## src/rtl/adc_oversample_ctrl_pkg.sv

```systemverilog
// Shared types and helpers for the ADC oversampling sequencer.
package adc_oversample_ctrl_pkg;

    localparam int DEF_B       = 8;
    localparam int DEF_MAX_OSR = 4;
    localparam int ACC_W       = DEF_B + DEF_MAX_OSR;

    typedef enum logic [2:0] {
        ST_IDLE,
        ST_SAMPLE,
        ST_SETTLE,
        ST_DRAIN,
        ST_DONE
    } state_t;

    function automatic logic [2:0] clamp_osr(input logic [2:0] osr, input int max_osr);
        if (int'(osr) > max_osr) begin
            return 3'(max_osr);
        end
        return osr;
    endfunction

endpackage

```

## src/rtl/adc_valid_tracker.sv

```systemverilog
// Shift register that follows issued conversions through the converter latency.
module adc_valid_tracker #(
    parameter int LAT = 6
) (
    input  logic i_clk,
    input  logic i_rst,
    input  logic i_valid,
    output logic o_tap,
    output logic o_empty_next
);

    logic [LAT-1:0] r_sr;
    logic [LAT-1:0] w_sr_next;

    generate
        if (LAT == 1) begin : g_single
            assign w_sr_next = i_valid;
        end else begin : g_chain
            assign w_sr_next = {r_sr[LAT-2:0], i_valid};
        end
    endgenerate

    always_ff @(posedge i_clk or posedge i_rst) begin
        if (i_rst) begin
            r_sr <= '0;
        end else begin
            r_sr <= w_sr_next;
        end
    end

    assign o_tap = r_sr[LAT-1];
    // Empty after this edge, so the drain can finish on the last accumulate.
    assign o_empty_next = ~|w_sr_next;

endmodule

```

## src/rtl/adc_oversample_ctrl.sv

```systemverilog
// Strobes the comparators, issues settled thermometer codes to the converter,
// accumulates 2^osr returned codes and hands out their average.
module adc_oversample_ctrl
    import adc_oversample_ctrl_pkg::*;
#(
    parameter int B       = DEF_B,
    parameter int LAT     = 6,
    parameter int SETTLE  = 3,
    parameter int MAX_OSR = DEF_MAX_OSR
) (
    input  logic              i_clock,
    input  logic              i_reset,
    input  logic              i_start,
    input  logic [2:0]        i_osr_log2,
    output logic              o_busy,
    output logic              o_sample,
    input  logic [(2**B)-1:0] i_thermo_in,
    output logic              o_conv_valid,
    output logic [(2**B)-1:0] o_conv_thermo,
    input  logic [B-1:0]      i_conv_bin,
    output logic [B-1:0]      o_result,
    output logic              o_result_valid,
    input  logic              i_result_ready
);

    localparam int AW = B + MAX_OSR;
    localparam int CW = MAX_OSR + 1;
    localparam int SW = (SETTLE > 1) ? $clog2(SETTLE) : 1;

    state_t             r_state;
    state_t             w_next;
    logic [2:0]         r_osr_lat;
    logic [CW-1:0]      r_issue_cnt;
    logic [SW-1:0]      r_settle_cnt;
    logic [AW-1:0]      r_acc;
    logic [AW-1:0]      w_acc_next;
    logic [B-1:0]       r_result;
    logic               r_result_valid;
    logic               r_sample;
    logic               r_conv_valid;
    logic [(2**B)-1:0]  r_conv_thermo;
    logic [2:0]         w_osr_clamped;
    logic               w_settle_last;
    logic               w_accept;
    logic               w_tap;
    logic               w_empty_next;

    adc_valid_tracker #(.LAT(LAT)) u_tracker (
        .i_clk        (i_clock),
        .i_rst        (i_reset),
        .i_valid      (r_conv_valid),
        .o_tap        (w_tap),
        .o_empty_next (w_empty_next)
    );

    assign w_osr_clamped = clamp_osr(i_osr_log2, MAX_OSR);
    assign w_accept      = (r_state == ST_IDLE) && i_start;
    assign w_settle_last = (r_state == ST_SETTLE) && (r_settle_cnt == SW'(SETTLE - 1));
    assign w_acc_next    = r_acc + (w_tap ? AW'(i_conv_bin) : '0);

    always_ff @(posedge i_clock or posedge i_reset) begin
        if (i_reset) begin
            r_state <= ST_IDLE;
        end else begin
            r_state <= w_next;
        end
    end

    always_comb begin
        w_next = r_state;
        case (r_state)
            ST_IDLE:   if (i_start) w_next = ST_SAMPLE;
            ST_SAMPLE: w_next = ST_SETTLE;
            ST_SETTLE: if (w_settle_last) w_next = (r_issue_cnt == CW'(1)) ? ST_DRAIN : ST_SAMPLE;
            ST_DRAIN:  if (w_empty_next) w_next = ST_DONE;
            ST_DONE:   if (i_result_ready) w_next = ST_IDLE;
            default:   w_next = ST_IDLE;
        endcase
    end

    always_comb begin
        o_busy = (r_state != ST_IDLE);
    end

    always_ff @(posedge i_clock or posedge i_reset) begin
        if (i_reset) begin
            r_osr_lat      <= '0;
            r_issue_cnt    <= '0;
            r_settle_cnt   <= '0;
            r_acc          <= '0;
            r_result       <= '0;
            r_result_valid <= 1'b0;
            r_sample       <= 1'b0;
            r_conv_valid   <= 1'b0;
            r_conv_thermo  <= '0;
        end else begin
            r_sample     <= (w_next == ST_SAMPLE);
            r_conv_valid <= w_settle_last;
            if (w_settle_last) begin
                r_conv_thermo <= i_thermo_in;
                r_issue_cnt   <= r_issue_cnt - 1'b1;
            end
            if ((r_state == ST_SETTLE) && !w_settle_last) begin
                r_settle_cnt <= r_settle_cnt + 1'b1;
            end else begin
                r_settle_cnt <= '0;
            end
            if (w_accept) begin
                r_osr_lat   <= w_osr_clamped;
                r_issue_cnt <= CW'(1) << w_osr_clamped;
                r_acc       <= '0;
            end else begin
                r_acc <= w_acc_next;
            end
            // The final add and the result capture share one edge.
            if ((r_state == ST_DRAIN) && w_empty_next) begin
                r_result       <= B'(w_acc_next >> r_osr_lat);
                r_result_valid <= 1'b1;
            end else if ((r_state == ST_DONE) && i_result_ready) begin
                r_result_valid <= 1'b0;
            end
        end
    end

    assign o_sample       = r_sample;
    assign o_conv_valid   = r_conv_valid;
    assign o_conv_thermo  = r_conv_thermo;
    assign o_result       = r_result;
    assign o_result_valid = r_result_valid;

endmodule

```

## config.mk

```make
export PLATFORM = ihp-sg13g2
export DESIGN_NAME = adc_oversample_ctrl
export DESIGN_NICKNAME = d
export VERILOG_FILES = /design/src/rtl/adc_oversample_ctrl_pkg.sv /design/src/rtl/adc_valid_tracker.sv /design/src/rtl/adc_oversample_ctrl.sv
export SDC_FILE = /design/constraint.sdc
export NUM_CORES = 1
export LEC_CHECK = 0
export ABC_AREA = 0
export ABC_CLOCK_PERIOD_IN_PS = 8000
export BUFFER_PORTS_ARGS = -buffer_cell sg13g2_buf_1
export CAP_MARGIN = 5
export CORE_MARGIN = 20
export CORE_UTILIZATION = 50
export CTS_CLUSTER_DIAMETER = 80
export DETAILED_ROUTE_END_ITERATION = 8
export PLACE_DENSITY = 0.83
export RECOVER_POWER = 100
export SLEW_MARGIN = 20
export SYNTH_ARGS = -nofsm -noshare
export SYNTH_HDL_FRONTEND = slang
export SYNTH_SLANG_ARGS = --single-unit
```

## constraint.sdc

```tcl
create_clock -name i_clock -period 8 [get_ports i_clock]
set_input_delay 0.8 -clock i_clock [delete_from_list [all_inputs] [get_ports i_clock]]
set_output_delay 0.8 -clock i_clock [all_outputs]
set_load 0.1 [all_outputs]
```

==> qor.txt, run 1 <==
reg2reg setup slack: 5.86 ns
dominant synthesized flop cell: dfrbpq_1
CP arrival: 2.55 ns
Core Footprint: 44000 µm²
Filler cells: 1978
fmax: 0.423 GHz
syn_nets: 1157
hold_buf cts: 0
DRC Markers: 0
DP Area: 26600 µm²
Max Slew Vio Count: 0
largest net degree at the start of global routing: 9
Tmin final: 2.37 ns
Synth Instances: 886
fraction of layout cells with a size suffix above 1: 3.61%
Rel. slew slack: 80.4%
buffer depth of the longest clock path: 3
post-synth top area cell: dfrbpq_1
pre-CTS WS: 5.39 ns
Final Cycle Share: 29.6%
Post-CTS Setup Inserts: 0
Tap Cells: 0
DIE AREA: 63600 µm²
cts bufs inserted: 47
Crit path buffers/inverters: 2
Initial Utilization: 51.2%
clock root cell: buf_8
Rows: 55
Clk Latency, worst-skew pair: 0.30 ns
Layout area overhead: 27.1%
initial antenna violation count: 0
max-fanout violation count: 0
Cell Area, Synth: 22500 µm²
Ys Warns: 1
antenna-violating nets left: 0
TritonCTS sink count: 298
area fraction of the dominant cell type after synthesis: 64.8%
setup ws final: 5.63 ns
flops & latches, synth: 298
drt first pass iters: 5
nets: 1791
DR WL/cell: 36.6 µm
Ant. Diodes: 0
CTS H-tree depth: 3
top post-synthesis cells by area: dfrbpq_1 65%, mux2_1 21%, o21ai_1 1.4%
slew at the pin closest to its max-slew limit: 0.491 ns
Max-Cap Viols: 0
utilization after layout: 65.1%
Final Hold Fails: 0
Die Height: 252 µm
cell family with most CP delay: compound AO/OA/AOI/OAI gates
post-synth cell types: 34
global-route wire length before repair: 80500 µm
I/O Pins: 539
clock skew: 0.00982 ns
GPL Wtd Cong: 0.688
CTS tree: done
endpoint class of the critical path: register
unrepaired setup endpoints after global routing: no
Slowest cell on crit path: a221oi_1
Post-Syn Area per Cell: 25.4 µm²
WS Path Type: in -> reg
Hold WS: 0.202 ns
Clock Pin Slew Worst Setup and Hold Paths: 0.02 ns
pwr/cell area: 277 nW/µm²
DP HPWL: 46400 µm
CP Launch Type: input pin
initial drt markers: 660
outcome: finished, final reports clean
CP Cell Sequence: buf_1 -> nand3_1 -> a221oi_1 -> buf_1 -> a22oi_1 -> or2_1 -> nand2_1 -> xnor2_1 -> a221oi_1 -> a21o_2 -> a21o_1
Die X: 252 µm
fin area: 28600 µm²
WP data required: 8.18 ns
setup_tns: 0 ns
total track usage: 11.2%
final WL: 55700 µm
CP max FO: 7
GRT overflow: 0
PortBufs: 538
DR vias: 9329
vias in the first global route: 9942
min-delay worst type: reg -> reg
vias per cell: 6.13
quantity of gates resized following cts: 0
Seq/Total Area, Yosys: 64.8%
endpoints failing setup: 0
Worst path max stage delay: 0.31 ns
Leak: 1190 nW
Worst VDD drop: 0.00336 V
[cell usage in the layout, fill, tap and decap left out, drive strengths merged, types with 14 or more instances in the layout]
cell type,n
buf,694
dfrbpq,298
mux2,262
nand2,41
o21ai,34
nor2,32
a21oi,21
inv,20
nand3,16
xnor2,16
nor3,14
[through the flow]
stage | total power, mW | cells
final | 7.92 | 1522
after global routing | 8.14 | 1522
after CTS | 7.94 | 1522
after detailed placement | 6.69 | 1471
after global placement | 6.64 | 1471
after floorplan | 6.09 | 886
[routing by layer]
metal	share of wire, %	wire, µm	GRT usage, %	vias to the layer above
Metal5	0.022	12	0	-
Metal4	3.3	1850	0.244	2
Metal3	43	23900	17.0	281
Metal2	54	29900	29.0	4431
Metal1	-	-	-	4615
[cells in the mapped netlist (2+ instances only)]
cell and number:
nand2b_1 8, a21o_1 7, nor3_2 2, buf_4 3, or2_2 2, xor2_1 7
nand4_1 5, nand3b_1 6, a221oi_1 8, buf_8 8, xnor2_1 16, buf_2 6
nor3_1 12, and2_1 4, a21oi_1 21, nor4_1 5, nor2_1 32, nand3_1 16
dfrbpq_1 298, o21ai_1 34, buf_1 40, nand2_1 40, or2_1 2, inv_1 20
mux2_1 262, nor2b_1 4, a22oi_1 8, or3_1 4
[kinds of logic (layout without fill, tap and decap cells)]
logic type | Yosys count | count (layout) | synth area share (%)
flip-flops | 298 | 298 | 64.8
multiplexers | 263 | 263 | 21.3
AO/OA/AOI/OAI | 79 | 79 | 3.57
buffers and inverters | 78 | 714 | 3.25
AND/OR/NAND/NOR | 145 | 145 | 5.63
XOR/XNOR | 23 | 23 | 1.48
[power by group]
part           switching (mW)  total, mW  internal, mW
combinational            2.81       3.44         0.626
sequential              0.275       3.25          2.97
clock                   0.414       1.24         0.824
[area by class of cell]
class	instances	area [µm²]	area share [%]
clock buffers	51	2070	7.24
inverters	20	109	0.380
multi-input cells	510	7190	25.1
flip-flops and latches	298	14600	51.0
repair buffers	643	4670	16.3
[flip-flops by register name, indices dropped and copies added (netlist names)]
register,cells
r_settle_cnt,2
r_acc,12
o_conv_thermo,256
o_sample,1
r_osr_lat,3
o_result_valid,1
r_issue_cnt,5
r_state,3
o_conv_valid,1
o_result,8
u_tracker.r_sr,6
[worst paths after layout]
| kind | start | cells past startpoint | endpoint |
|---|---|---|---|
| max in group asynchronous | i_reset | 7 | o_conv_thermo[1]$_DFFE_PP0P_ |
| max reg2reg | r_state[0]$_DFF_PP0_ | 9 | o_conv_thermo[228]$_DFFE_PP0P_ |
| min reg2reg | u_tracker.r_sr[0]$_DFF_PP0_ | 0 | u_tracker.r_sr[1]$_DFF_PP0_ |
| min | u_tracker.r_sr[0]$_DFF_PP0_ | 0 | u_tracker.r_sr[1]$_DFF_PP0_ |
| max | i_conv_bin[0] | 11 | o_result[2]$_DFFE_PP0P_ |
| min in group asynchronous | i_reset | 3 | o_conv_thermo[122]$_DFFE_PP0P_ |
Note: power is estimated with default switching activity, not from simulation.
==> inputs of run 2 (changes only) <==
Settings changed: ABC_CLOCK_PERIOD_IN_PS 8000 to 1970, CORE_UTILIZATION 50 to 45, PLACE_DENSITY 0.83 to 0.79.
Clock period 8 ns to 1.97 ns, I/O delays scaled along.
==> qor.txt, run 2 (same netlist as run 1, synthesis figures left out) <==
fraction of layout cells with a size suffix above 1: 3.77% (+0.16 points)
CTS tree: done
TritonCTS sink count: 298 (unchanged)
Final Cycle Share: 93.7%
CP max FO: 7 (unchanged)
Net Sw Power: 14.2 mW (+310%)
DR WL/cell: 36.2 µm (-1.0%)
clock root cell: buf_8
Tap Cells: 0 (unchanged)
share of power burned in registers: 40.9% (about the same)
Clk Latency, worst-skew pair: 0.31 ns (about the same)
Die X: 264 µm (+4.6%)
DRC Markers: 0 (unchanged)
vias in the first global route: 9839 (-1.0%)
quantity of gates resized following cts: 0 (unchanged)
routed wl Metal4: 1580 µm (-15%)
Final Hold Fails: 0 (unchanged)
largest net degree at the start of global routing: 9 (unchanged)
min-delay worst type: in -> reg
Power Total: 32.3 mW (+310%)
I/O Pins: 539 (unchanged)
wire length on Metal3: 24300 µm (+1.7%)
max FFs per register: 256 (unchanged)
commonest non-fill, non-tap cells in the layout: 656 x buf_1, 298 x dfrbpq_1, 262 x mux2_1, 42 x buf_16, 40 x nand2_1
drt first pass iters: 4 (-1)
Initial Utilization: 46.0% (-5.2 points)
clock skew: 0.0124 ns (+0.00261 ns)
Logic pwr share: 43.2% (-0.2 points)
CTS H-tree depth: 3 (unchanged)
pwr/cell area: 1120 nW/µm² (+300%)
setup_tns: 0 ns (unchanged)
initial drt markers: 455 (-31%)
DP HPWL: 46500 µm (+0.31%)
buffer depth of the longest clock path: 3 (unchanged)
global-route wire length before repair: 79200 µm (-1.6%)
WS Path Type: reg -> reg
outcome: finished, final reports clean
endpoints failing setup: 0 (unchanged)
Clock Pin Slew Worst Setup and Hold Paths: 0.03 ns (about the same)
endpoint class of the critical path: register
Ant. Diodes: 0 (unchanged)
Worst VDD drop: 0.00988 V (+190%)
DR vias: 9164 (-1.8%)
Max Slew Vio Count: 0 (unchanged)
Int Pwr: 18.0 mW (+310%)
GPL Wtd Cong: 0.676 (-1.7%)
commonest non-fill, non-tap cell in the layout: buf_1
total track usage: 10.2% (-1.0 points)
CP arrival: 2.03 ns (-0.52 ns)
Core Footprint: 48900 µm² (+11%)
vias per cell: 5.96 (-2.7%)
PortBufs: 538 (unchanged)
initial antenna violation count: 0 (unchanged)
CP Launch Type: register
Die Height: 264 µm (+4.6%)
nets: 1805 (+0.78%)
Tmin final: 1.85 ns
max-fanout violation count: 0 (unchanged)
Leak: 1480 nW (+25%)
Layout area overhead: 27.8%
DIE AREA: 69600 µm² (+9.3%)
slew at the pin closest to its max-slew limit: 0.482 ns (-0.00903 ns)
final WL: 55600 µm (about the same)
fmax: 0.542 GHz
Max-Cap Viols: 0 (unchanged)
cts bufs inserted: 48 (+2.1%)
Rows: 58 (+5.5%)
antenna-violating nets left: 0 (unchanged)
GRT overflow: 0 (unchanged)
Clock Power Share: 16.0% (+0.4 points)
unrepaired setup endpoints after global routing: no
switch share: 44.1% (-0.090 points)
Rel. slew slack: 80.8% (+0.36 points)
WL Metal2: 29800 µm (-0.45%)
WP data required: 2.15 ns (-6.03 ns)
==> run 2: stage by stage <==
stage	hold slack, ns	instances	util (%)	setup slack [ns]	instance area, µm²
floorplan	0.193	886	-	0.265	22500
global placement	0.200	1482	54.5	0.137	26700
detailed placement	0.199	1482	54.5	0.0659	26700
CTS	0.0442	1535	58.9	0.118	28800
global route	0.0286	1537	58.9	0.00726	28800
finish	0.0776	1537	58.9	0.123	28800
==> run 2: path summary, 6_finish.rpt <==
check                                                 start                             end  slack [ns]  cells after the start
worst max-delay path                     r_acc[5]$_DFF_PP0_         o_result[2]$_DFFE_PP0P_        0.12                     10
worst min-delay path                        i_thermo_in[17]   o_conv_thermo[17]$_DFFE_PP0P_        0.08                      2
worst max register to register           r_acc[5]$_DFF_PP0_         o_result[2]$_DFFE_PP0P_        0.12                     10
worst min register to register  u_tracker.r_sr[2]$_DFF_PP0_     u_tracker.r_sr[3]$_DFF_PP0_        0.21                      0
max in group asynchronous                           i_reset   o_conv_thermo[93]$_DFFE_PP0P_        0.88                      5
min in group asynchronous                           i_reset  o_conv_thermo[209]$_DFFE_PP0P_        0.33                      2
==> run 2: power groups by stage <==
stage | clock (mW) | sequential, mW | combinational (mW)
2_1_floorplan | 0 | 22.1 | 2.45
3_3_place_gp | 0 | 13.2 | 13.9
3_5_place_dp | 0 | 13.2 | 14.0
4_1_cts | 5.21 | 13.2 | 14.0
5_1_grt | 5.42 | 13.4 | 14.3
6_report | 5.16 | 13.2 | 13.9
==> run 2: cell type report <==
type | count | area [µm²]
fillers | 2376 | 20100
flip-flops and latches | 298 | 14600
multi-input cells | 510 | 7200
repair buffers | 656 | 4760
clock buffers | 51 | 2120
inverters | 20 | 109
clock inverters | 2 | 12.7
==> run 2: worst max-delay path, stage by stage, from the launching register on <==
cell	delay, ns
dfrbpq_1	0.26
buf_1	0.16
nand2b_1	0.11
a221oi_1	0.20
a22oi_1	0.11
or2_2	0.19
nand2_2	0.06
xnor2_1	0.13
a221oi_1	0.22
a21o_2	0.17
a21o_1	0.11
==> run 2: what timing repair did <==
item                                    in CTS  in global routing
setup buffers                                0                  2
hold buffers                                 0                  0
endpoints found under the setup margin       0                  3
==> run 2: per-layer routing <==
layer,vias to the layer above,global-route usage [%],part of all wire [%]
Metal2,4293,25.5,54
Metal4,0,0.200,2.8
Metal3,220,16.2,44
Metal5,-,0,0
Metal1,4651,-,-
